$ cat src/rtl/reorder_buffer.sv
// Reorder buffer: records renamed instructions in program order, marks them done
// from writeback and retires at most one finished instruction per cycle from the head.
module reorder_buffer #(
    parameter int NUM_ENTRIES  = 16,
    parameter int NUM_REG      = 32,
    parameter int NUM_REG_LOG2 = 5,
    parameter int PREG_W       = 6,
    parameter int IDX_W        = 4
) (
    input  logic                    clk,
    input  logic                    rst,
    input  logic                    alloc_valid,
    output logic                    alloc_ready,
    input  logic [NUM_REG_LOG2-1:0] alloc_rd,
    input  logic [PREG_W-1:0]       alloc_prd_old,
    input  logic [PREG_W-1:0]       alloc_prd_new,
    output logic [IDX_W-1:0]        alloc_idx,
    input  logic                    wb_valid,
    input  logic [IDX_W-1:0]        wb_idx,
    input  logic                    flush,
    output logic                    commit_free,
    output logic [PREG_W-1:0]       prd_free,
    output logic                    commit_valid,
    output logic [NUM_REG_LOG2-1:0] commit_rd,
    output logic [PREG_W-1:0]       commit_prd_new,
    output logic [IDX_W:0]          count
);

    if ((NUM_ENTRIES < 4) || (NUM_ENTRIES != (1 << IDX_W)) || (NUM_REG != (1 << NUM_REG_LOG2))
        || (PREG_W != NUM_REG_LOG2 + 1)) begin : g_bad_cfg
        $error("reorder_buffer: inconsistent parameters");
    end

    logic [NUM_ENTRIES-1:0]  valid_q, valid_d;
    logic [NUM_ENTRIES-1:0]  done_q, done_d;
    logic [NUM_REG_LOG2-1:0] rd_mem      [NUM_ENTRIES];
    logic [PREG_W-1:0]       prd_old_mem [NUM_ENTRIES];
    logic [PREG_W-1:0]       prd_new_mem [NUM_ENTRIES];
    logic [IDX_W-1:0]        head_q, head_d, tail_q, tail_d;
    logic [IDX_W:0]          count_q, count_d;
    logic                    commit_valid_q, commit_valid_d;
    logic                    commit_free_q, commit_free_d;
    logic [PREG_W-1:0]       prd_free_q, prd_free_d;
    logic [PREG_W-1:0]       commit_prd_new_q, commit_prd_new_d;
    logic [NUM_REG_LOG2-1:0] commit_rd_q, commit_rd_d;
    logic                    alloc_fire, commit_fire;

    // No bypass from the same-cycle retirement: readiness is purely the registered count.
    assign alloc_ready = count_q < (IDX_W+1)'(NUM_ENTRIES);
    assign alloc_fire  = alloc_valid && alloc_ready && !flush;
    assign commit_fire = valid_q[head_q] && done_q[head_q] && !flush;

    genvar gi;
    for (gi = 0; gi < NUM_ENTRIES; gi++) begin : g_entry
        logic alloc_hit, commit_hit, wb_hit;
        assign alloc_hit   = alloc_fire && (tail_q == IDX_W'(gi));
        assign commit_hit  = commit_fire && (head_q == IDX_W'(gi));
        assign wb_hit      = wb_valid && (wb_idx == IDX_W'(gi)) && valid_q[gi];
        // A fresh allocation wins over a writeback aimed at the same slot.
        assign valid_d[gi] = !flush && (alloc_hit || (valid_q[gi] && !commit_hit));
        assign done_d[gi]  = !flush && !alloc_hit && !commit_hit && (done_q[gi] || wb_hit);
    end

    always_comb begin
        head_d           = head_q;
        tail_d           = tail_q;
        count_d          = count_q;
        commit_valid_d   = commit_fire;
        commit_free_d    = 1'b0;
        prd_free_d       = prd_free_q;
        commit_rd_d      = commit_rd_q;
        commit_prd_new_d = commit_prd_new_q;
        if (flush) begin
            head_d  = '0;
            tail_d  = '0;
            count_d = '0;
        end else begin
            if (alloc_fire) begin
                tail_d = tail_q + 1'b1;
            end
            if (commit_fire) begin
                head_d           = head_q + 1'b1;
                commit_rd_d      = rd_mem[head_q];
                commit_prd_new_d = prd_new_mem[head_q];
                // x0 never owned a freeable register, so prd_free keeps its last value.
                if (rd_mem[head_q] != '0) begin
                    commit_free_d = 1'b1;
                    prd_free_d    = prd_old_mem[head_q];
                end
            end
            if (alloc_fire && !commit_fire) begin
                count_d = count_q + 1'b1;
            end else if (commit_fire && !alloc_fire) begin
                count_d = count_q - 1'b1;
            end
        end
    end

    always_ff @(posedge clk or negedge rst) begin
        if (!rst) begin
            valid_q          <= '0;
            done_q           <= '0;
            head_q           <= '0;
            tail_q           <= '0;
            count_q          <= '0;
            commit_valid_q   <= 1'b0;
            commit_free_q    <= 1'b0;
            prd_free_q       <= '0;
            commit_rd_q      <= '0;
            commit_prd_new_q <= '0;
        end else begin
            valid_q          <= valid_d;
            done_q           <= done_d;
            head_q           <= head_d;
            tail_q           <= tail_d;
            count_q          <= count_d;
            commit_valid_q   <= commit_valid_d;
            commit_free_q    <= commit_free_d;
            prd_free_q       <= prd_free_d;
            commit_rd_q      <= commit_rd_d;
            commit_prd_new_q <= commit_prd_new_d;
        end
    end

    always_ff @(posedge clk) begin
        if (alloc_fire) begin
            rd_mem[tail_q]      <= alloc_rd;
            prd_old_mem[tail_q] <= alloc_prd_old;
            prd_new_mem[tail_q] <= alloc_prd_new;
        end
    end

    assign alloc_idx      = tail_q;
    assign count          = count_q;
    assign commit_valid   = commit_valid_q;
    assign commit_free    = commit_free_q;
    assign prd_free       = prd_free_q;
    assign commit_rd      = commit_rd_q;
    assign commit_prd_new = commit_prd_new_q;

endmodule

$ cat config.mk
export PLATFORM = asap7
export DESIGN_NAME = reorder_buffer
export DESIGN_NICKNAME = d
export VERILOG_FILES = /design/src/rtl/reorder_buffer.sv
export SDC_FILE = /design/constraint.sdc
export NUM_CORES = 1
export LEC_CHECK = 0
export BUFFER_PORTS_ARGS = -buffer_cell BUFx4_ASAP7_75t_R
export CAP_MARGIN = 25
export CORE_MARGIN = 1
export CORE_UTILIZATION = 30
export CORNER = BC
export CTS_BUF_LIST = BUFx8_ASAP7_75t_R
export DETAILED_ROUTE_END_ITERATION = 8
export PLACE_DENSITY_LB_ADDON = 0.1
export SLEW_MARGIN = 40
export SYNTH_ARGS = -nofsm -noshare
export SYNTH_HDL_FRONTEND = slang
export SYNTH_SLANG_ARGS = --single-unit
$ cat constraint.sdc
# times in ps, capacitances in fF
create_clock -name clk -period 430 [get_ports clk]
set_input_delay 43 -clock clk [delete_from_list [all_inputs] [get_ports clk]]
set_output_delay 43 -clock clk [all_outputs]
set_load 5 [all_outputs]
==> results of run 1 <==
-- cell type report --
cell class / count / area (um2) / share of cell area, %
Clock buffer: 51 / 8.92 / 3.49
Clock inverter: 24 / 1.17 / 0.457
Inverter: 200 / 8.78 / 3.44
Multi-Input combinational cell: 1183 / 113 / 44.3
Sequential cell: 336 / 104 / 40.6
Tap cell: 258 / 7.52 / 2.95
Tie cell: 64 / 2.80 / 1.10
Timing Repair Buffer: 90 / 9.55 / 3.74
-- sequential cells by signal, summed over array words and instances (netlist names), 5 cells and up --
signal / cells
rd_mem: 80
prd_new_mem: 96
done_q: 16
prd_old_mem: 96
count: 5
prd_free: 6
commit_prd_new: 6
commit_rd: 5
valid_q: 16
-- Yosys cell counts (all sizes together) --
library cell,n
OR5,7
AOI211,9
NAND2,194
AOI221,4
INV,200
DFFASRHQN,64
OA31,1
OA211,159
OR3,96
AND4,9
AO21,279
NOR3,9
AO221,1
AND3,32
OR4,5
AND2,73
XNOR2,3
NOR2,220
FA,2
OR2,6
OA33,8
AND5,4
DFFHQN,272
OAI21,2
TIEHI,1
AOI21,13
OA22,6
BUF,145
OA21,41
-- repair_timing --
action                                 4_1_cts  5_1_grt
setup buffers                                0        0
hold buffers                                 3        0
endpoints found under the hold margin       11        0
-- where the power goes --
part           leakage (nW)  internal (mW)  total, mW  switching [mW]
sequential             44.4           1.30       1.39          0.0882
combinational           108          0.242      0.442           0.200
clock                  8.28          0.547       1.00           0.453
total                   161           2.09       2.83           0.741
-- metal layers --
| layer | GRT usage, % | vias up | wire (um) |
|---|---|---|---|
| M1 | - | 6244 | - |
| M2 | 20.9 | 9421 | 2870 |
| M3 | 16.3 | 680 | 2950 |
| M4 | 1.53 | 112 | 350 |
| M5 | 1.68 | 0 | 148 |
| M6 | 0 | 0 | 0 |
| M7 | 0 | - | 0 |
-- metrics by stage --
step / power, mW / hold WS [ps] / cells
after floorplan: 1.79 / 26.1 / 1928
after global placement: 1.86 / 42.9 / 2126
after detailed placement: 1.86 / 43.3 / 2128
after CTS: 2.85 / 0.0482 / 2206
after global routing: 2.92 / 2.28 / 2206
final: 2.83 / 6.36 / 2206
-- path summary, 6_finish.rpt --
check | startpoint | endpoint | slack [ps] | depth (start not counted)
setup / recovery | head_q[1] | prd_free[5] | 24 | 10
hold / removal | flush | valid_q[2] | 6 | 2
setup reg to reg | head_q[1] | prd_free[5] | 24 | 10
hold reg to reg | valid_q[0] | valid_q[0] | 45 | 1
max in group asynchronous | rst | prd_free[0] | 375 | 2
min in group asynchronous | rst | done_q[2] | 10 | 2
-- kinds of logic (layout without fill, tap and decap cells) --
family | after synthesis | count (layout) | share of synthesized area (%)
flip-flops | 336 | 336 | 43.8
buffers and inverters | 345 | 365 | 8.37
other | 1 | 64 | 0.0185
adder cells (fa/ha/maj) | 2 | 2 | 0.173
AND/OR/NAND/NOR | 655 | 655 | 24.7
XOR/XNOR | 3 | 3 | 0.203
AO/OA/AOI/OAI | 523 | 523 | 22.7
-- critical path, delay by kind of cell (launching register included) --
family	cells	cell delay, ps
compound gates	3	85
buf+inv	5	179
flops	1	38
simple gates	2	42
==> results.yml, run 1 <==
clock_tree:
  cts-root-buf: "BUFx8"
  cts_inserted_buffers: 42
  cts_buffer_depth: 3
  clk_pin_slew_ps: 11
  clk_latency_ps: 66
  cts_tree: "done"
  clock_sinks: 336
  htreeDepth: 2
  ctsResizeCount: 0
timing:
  post-route-min-period_ps: 406
  setup-violations-final: 0
  period_share_pct: 94.4
  finClkSkew_ps: 4.62
  hold_viol_final: 0
  worst_slew_pin_slew_ps: 169
  rsz0062_at_grt: "false"
  fin_tns_setup_ps: 0
  slew_viol_final: 0
  relSlewSlack_pct: 47.3
  setup_ws_ps: 24.0
  fmaxAchievable_mhz: 2460
floorplan:
  rows: 103
  dieArea_um2: 905
  start_util_pct: 30.3
  die_h_um: 30.1
  coreArea_um2: 779
  io_pins: 55
  die_x_um: 30.1
place:
  io_buffer_count: 54
  gp_congestion: 0.552
  dp_hpwl_mm: 3.76
  pre_cts_ws_ps: 50.4
  placed_cell_area_um2: 245
routing:
  dr.pass1.iters: 4
  avgViaCountPerCell: 7.46
  drt-total-wl_mm: 6.32
  post_drt_wl_per_cell_um: 2.87
  vias: 16500
  drc: 0
  dr.first_iter.drc_count: 434
  drtAntennaViolNets: 0
synth:
  synth_top_cell_area_share_pct: 33.5
  syn_avg_cell_area_um2: 0.127
  yosysWarnings: 1
  seq_area_frac_synth_pct: 43.8
  synthCells: 1865
  synth.ff_latch_count: 336
  yosysTopAreaCell: "DFFHQNx1"
  ys_types: 36
  synthTopCellsByArea: "DFFHQNx1 (34%), AO21x1 (10%), DFFASRHQNx1 (10%), NOR2x1 (8.1%), OA211x2 (7.8%)"
  syn_area_um2: 236
global_routing:
  grt_pass1_vias: 14400
  grt_usage_pct: 8.29
  grt_start_max_net_pins: 67
  grt_pass1_wl_mm: 9.09
  grt_overflow: 0
layout:
  final_common_cell: "AO21x1"
  syn_to_final_growth_pct: 8.00
  fin_area_um2: 255
  nets: 1945
  drive_gt1_share_pct: 22.8
  insertedDiodeCount: 0
  fill_cells: 3741
  final_cell_mix: "AO21x1 (278), DFFHQNx1 (272), NOR2x1 (220)"
  fin_util_pct: 32.8
worst_setup_path:
  crit_type: "flip-flop to flip-flop"
  path_cells: "BUFx3 -> BUFx6f -> BUFx16f -> BUFx16f -> BUFx3 -> OA211x2 -> OR3x1 -> OA211x2 -> OR3x1 -> OA22x2"
  path_max_fanout: 66
  cp.arrival_ps: 466
  cp-start-kind: "flip-flop"
  slowest_delay_ps: 57
  crit_slowest_cell: "BUFx3"
  crit_path_end_kind: "flip-flop"
  required_ps: 490
power_and_ir_drop:
  powerDensity_nw_per_um2: 11100
  irDropWorstVdd_mv: 2.88
  leakagePower_nw: 161
status:
  status: "finished, final reports clean"
worst_hold_path:
  hp-class: "primary input to flip-flop"
job:
  cap_viol_max_count: 0
(Power assumes the default switching activity.)
==> inputs of run 2 (changes only) <==
Settings changed: CELL_PAD_IN_SITES_DETAIL_PLACEMENT set to 1, CELL_PAD_IN_SITES_GLOBAL_PLACEMENT set to 2.
==> results.yml, run 2 (synthesized netlist as in run 1, its figures left out) <==
worst_setup_path:
  crit_slowest_cell: "OR5x1"
  crit_path_end_kind: "flip-flop"
  path_delay_family: "simple AND/OR/NAND/NOR gates"
  cp.arrival_ps: 441
  critPathBufInv: 3
  path_max_fanout: 37
  required_ps: 483
  path_cells: "BUFx3 -> NAND2x1 -> OA211x2 -> NOR3x1 -> OR5x1 -> AND2x2 -> AND3x1 -> FAx1 -> INVx1 -> FAx1 -> INVx1 -> OA211x2 -> NOR3x1 -> OA21x2"
  cp-start-kind: "flip-flop"
  crit_type: "flip-flop to flip-flop"
  reg2reg_slack_ps: 42
  slowest_delay_ps: 50
routing:
  vias: 16400
  drc: 0
  dr.first_iter.drc_count: 378
  drtAntennaViolNets: 0
  avgViaCountPerCell: 7.43
  post_drt_wl_per_cell_um: 2.95
  dr.pass1.iters: 4
  drt-total-wl_mm: 6.51
layout:
  final_cell_mix: "AO21x1 (278), DFFHQNx1 (272), NOR2x1 (220)"
  final_common_cell: "AO21x1"
  insertedDiodeCount: 0
  nets: 1939
  seqCellArea_um2: 104
  syn_to_final_growth_pct: 8.10
  fill_cells: 4367
  multiInputGateArea_um2: 113
  top_regs: "prd_new_mem: 96 flops, prd_old_mem: 96 flops, rd_mem: 80 flops"
  fin_area_um2: 256
  drive_gt1_share_pct: 22.8
timing:
  hold_viol_final: 0
  period_share_pct: 90.1
  post-route-min-period_ps: 388
  relSlewSlack_pct: 43.1
  rsz0062_at_grt: "false"
  setup-violations-final: 0
  finClkSkew_ps: 4.64
  whs_ps: 5.62
  fin_tns_setup_ps: 0
  slew_viol_final: 0
  setup_ws_ps: 42.5
  worst_slew_pin_slew_ps: 182
  fmaxAchievable_mhz: 2580
place:
  dp_hpwl_mm: 3.81
  io_buffer_count: 54
  pre_cts_ws_ps: 47.7
  placed_cell_area_um2: 244
  gp_congestion: 0.550
power_and_ir_drop:
  seq_power_share_pct: 47.8
  swShare_pct: 25.7
  internal_power_mw: 2.16
  powerDensity_nw_per_um2: 11400
  combPwrFrac_pct: 15.2
  leakagePower_nw: 161
  irDropWorstVdd_mv: 2.98
  p_clk_share_pct: 37.0
  p_switching_uw: 749
status:
  status: "finished, final reports clean"
clock_tree:
  cts_tree: "done"
  clk_latency_ps: 67
  cts_hold_buf: 2
  clk_pin_slew_ps: 11
  cts-root-buf: "BUFx8"
  htreeDepth: 2
  cts_buffer_depth: 3
  cts_inserted_buffers: 44
  cts_setup_buffers: 0
  ctsResizeCount: 0
  clock_sinks: 336
global_routing:
  grt_overflow: 0
  grt_start_max_net_pins: 116
  grt_pass1_vias: 14800
  grt_usage_pct: 8.61
  grt_pass1_wl_mm: 9.41
floorplan:
  io_pins: 55
  coreArea_um2: 779
  rows: 103
  dieArea_um2: 905
  start_util_pct: 30.3
  die_h_um: 30.1
  die_x_um: 30.1
worst_hold_path:
  hp-class: "primary input to flip-flop"
job:
  cap_viol_max_count: 0
-- run 2: metrics by stage --
stage	instances	power, mW	utilization [%]
3_3_place_gp	2118	1.86	31.3
6_report	2204	2.91	32.8
2_1_floorplan	1928	1.79	-
3_5_place_dp	2118	1.87	31.3
5_1_grt	2204	3.01	32.8
4_1_cts	2201	2.93	32.7
-- run 2: routing by layer --
metal / wire length [um] / global-route usage (%) / vias up
M7: 0 / 0 / -
M6: 0 / 0 / 0
M5: 125 / 1.45 / 0
M4: 272 / 1.50 / 114
M3: 3130 / 17.5 / 484
M2: 2980 / 21.4 / 9541
M1: - / - / 6236
-- run 2: final cells by class --
class / count / area share (%)
Multi-Input combinational cell: 1183 / 44.2
Clock inverter: 23 / 0.416
Sequential cell: 336 / 40.5
Tap cell: 258 / 2.94
Timing Repair Buffer: 82 / 3.39
Clock buffer: 58 / 3.97
Inverter: 200 / 3.43
Tie cell: 64 / 1.10
-- run 2: path summary, 6_finish.rpt --
| check | end | depth (start not counted) | from |
|---|---|---|---|
| worst max-delay path | count[3] | 14 | head_q[1] |
| worst min-delay path | prd_old_mem[12][0] | 2 | alloc_prd_old[0] |
| worst max register to register | count[3] | 14 | head_q[1] |
| worst min register to register | valid_q[0] | 1 | valid_q[0] |
| max in group asynchronous | prd_free[3] | 2 | rst |
| min in group asynchronous | count[1] | 2 | rst |
-- run 2: power by group through the flow --
| stage | sequential, mW | combinational [mW] | clock (mW) |
|---|---|---|---|
| after CTS | 1.39 | 0.446 | 1.10 |
| final | 1.39 | 0.443 | 1.08 |
| after floorplan | 1.42 | 0.372 | 0 |
| after global routing | 1.40 | 0.467 | 1.14 |
| after detailed placement | 1.42 | 0.443 | 0 |
| after global placement | 1.42 | 0.441 | 0 |
==> inputs of run 3 (changes only) <==
Settings changed: CAP_MARGIN 25 to not set, RECOVER_POWER set to 25.
==> results.yml, run 3 (synthesized netlist as in run 1, its figures left out) <==
status:
  status: "finished, final reports clean"
place:
  io_buffer_count: 54
  place_inst: 2118
  dp_hpwl_mm: 3.81
  pre_cts_ws_ps: 47.7
  gp_congestion: 0.550
layout:
  stdcell_count: 2204
  insertedDiodeCount: 0
  final_common_cell: "AO21x1"
  syn_to_final_growth_pct: 8.08
  fill_cells: 4369
  nets: 1939
  drive_gt1_share_pct: 22.8
  final_cell_mix: "AO21x1 (278), DFFHQNx1 (272), NOR2x1 (220)"
  fin_util_pct: 32.8
  top_regs: "prd_new_mem: 96 flops, prd_old_mem: 96 flops, rd_mem: 80 flops"
worst_setup_path:
  reg2reg_depth: 14
  critPathLaunch: "head_q[1]"
  reg2reg_slack_ps: 42
  crit_type: "flip-flop to flip-flop"
  crit_path_end_kind: "flip-flop"
  required_ps: 484
  reg2reg_to: "count[3]"
  r2r_start: "head_q[1]"
  crit_end: "count[3]"
  path_max_fanout: 37
  cp.arrival_ps: 442
  cp-start-kind: "flip-flop"
timing:
  relSlewSlack_pct: 22.9
  fmaxAchievable_mhz: 2580
  post-route-min-period_ps: 388
  finClkSkew_ps: 4.64
  hold_viol_final: 0
  worst_slew_pin_slew_ps: 247
  period_share_pct: 90.3
  setup_ws_ps: 41.9
  slew_viol_final: 0
  setup-violations-final: 0
  fin_tns_setup_ps: 0
  rsz0062_at_grt: "false"
floorplan:
  rows: 103
  start_util_pct: 30.3
  die_h_um: 30.1
  coreArea_um2: 779
  io_pins: 55
  dieArea_um2: 905
  die_x_um: 30.1
routing:
  dr.first_iter.drc_count: 377
  drt-total-wl_mm: 6.51
  drtAntennaViolNets: 0
  post_drt_wl_per_cell_um: 2.96
  avgViaCountPerCell: 7.40
  dr.pass1.iters: 4
  drc: 0
  vias: 16300
clock_tree:
  cts_buffer_depth: 3
  ctsResizeCount: 0
  cts_inserted_buffers: 44
  htreeDepth: 2
  clk_pin_slew_ps: 11
  cts_tree: "done"
  clock_sinks: 336
  cts-root-buf: "BUFx8"
  clk_latency_ps: 67
  cts_setup_buffers: 0
global_routing:
  grt_pass1_wl_mm: 9.41
  grt_overflow: 0
  grt_start_max_net_pins: 116
  grt_pass1_vias: 14800
  grt_usage_pct: 8.61
worst_hold_path:
  hp-class: "primary input to flip-flop"
  min_from: "alloc_prd_old[0]"
power_and_ir_drop:
  leakagePower_nw: 161
  irDropWorstVdd_mv: 2.98
  powerDensity_nw_per_um2: 11400
job:
  cap_viol_max_count: 0
==> run 3: how the worst min path moves through the flow <==
stage | to | slack [ps] | cells after the start
detailed placement | valid_q[0] | 43 | 1
CTS | prd_new_mem[13][0] | 0.2 | 2
floorplan | alloc_idx[0] | 26 | 0
finish | prd_old_mem[12][0] | 6 | 2
global route | prd_new_mem[5][3] | 0.7 | 2
global placement | valid_q[0] | 43 | 1
==> run 3: power by group <==
| group | switching [mW] | internal (mW) | total, mW |
|---|---|---|---|
| logic | 0.201 | 0.242 | 0.443 |
| registers | 0.0883 | 1.30 | 1.39 |
| clock network | 0.459 | 0.617 | 1.08 |
==> run 3: timing repair <==
action	in CTS	in global routing
hold buffers	2	1
setup endpoints to repair	0	0
hold endpoints to repair	8	1
==> run 3: stage by stage <==
step	cell area, um2	hold WS [ps]	power [mW]
2_1_floorplan	239	26.1	1.79
6_report	256	5.64	2.91
3_5_place_dp	244	42.8	1.87
5_1_grt	256	0.694	3.01
3_3_place_gp	244	42.9	1.86
4_1_cts	255	0.209	2.93
==> run 3: per-layer routing <==
| metal | wire length [um] | vias up | GRT usage [%] |
|---|---|---|---|
| M1 | - | 6236 | - |
| M2 | 2980 | 9496 | 21.4 |
| M4 | 271 | 113 | 1.50 |
| M3 | 3130 | 474 | 17.5 |
| M5 | 125 | 0 | 1.45 |
| M7 | 0 | - | 0 |
| M6 | 0 | 0 | 0 |
==> run 3: critical path: stages, from the launching register on <==
cell and delay (ps):
DFFASRHQNx1 39, BUFx3 38, NAND2x1 20, OA211x2 25, NOR3x1 11, OR5x1 50, AND2x2 29, AND3x1 21
FAx1 22, INVx1 18, FAx1 25, INVx1 8, OA211x2 30, NOR3x1 10, OA21x2 17
==> run 3: final cells by class <==
cell class | count | area (um2) | share of cell area, %
Clock buffer | 58 | 10.1 | 3.97
Clock inverter | 23 | 1.06 | 0.416
Inverter | 200 | 8.78 | 3.43
Multi-Input combinational cell | 1183 | 113 | 44.2
Sequential cell | 336 | 104 | 40.5
Tap cell | 258 | 7.52 | 2.94
Tie cell | 64 | 2.80 | 1.10
Timing Repair Buffer | 82 | 8.63 | 3.38
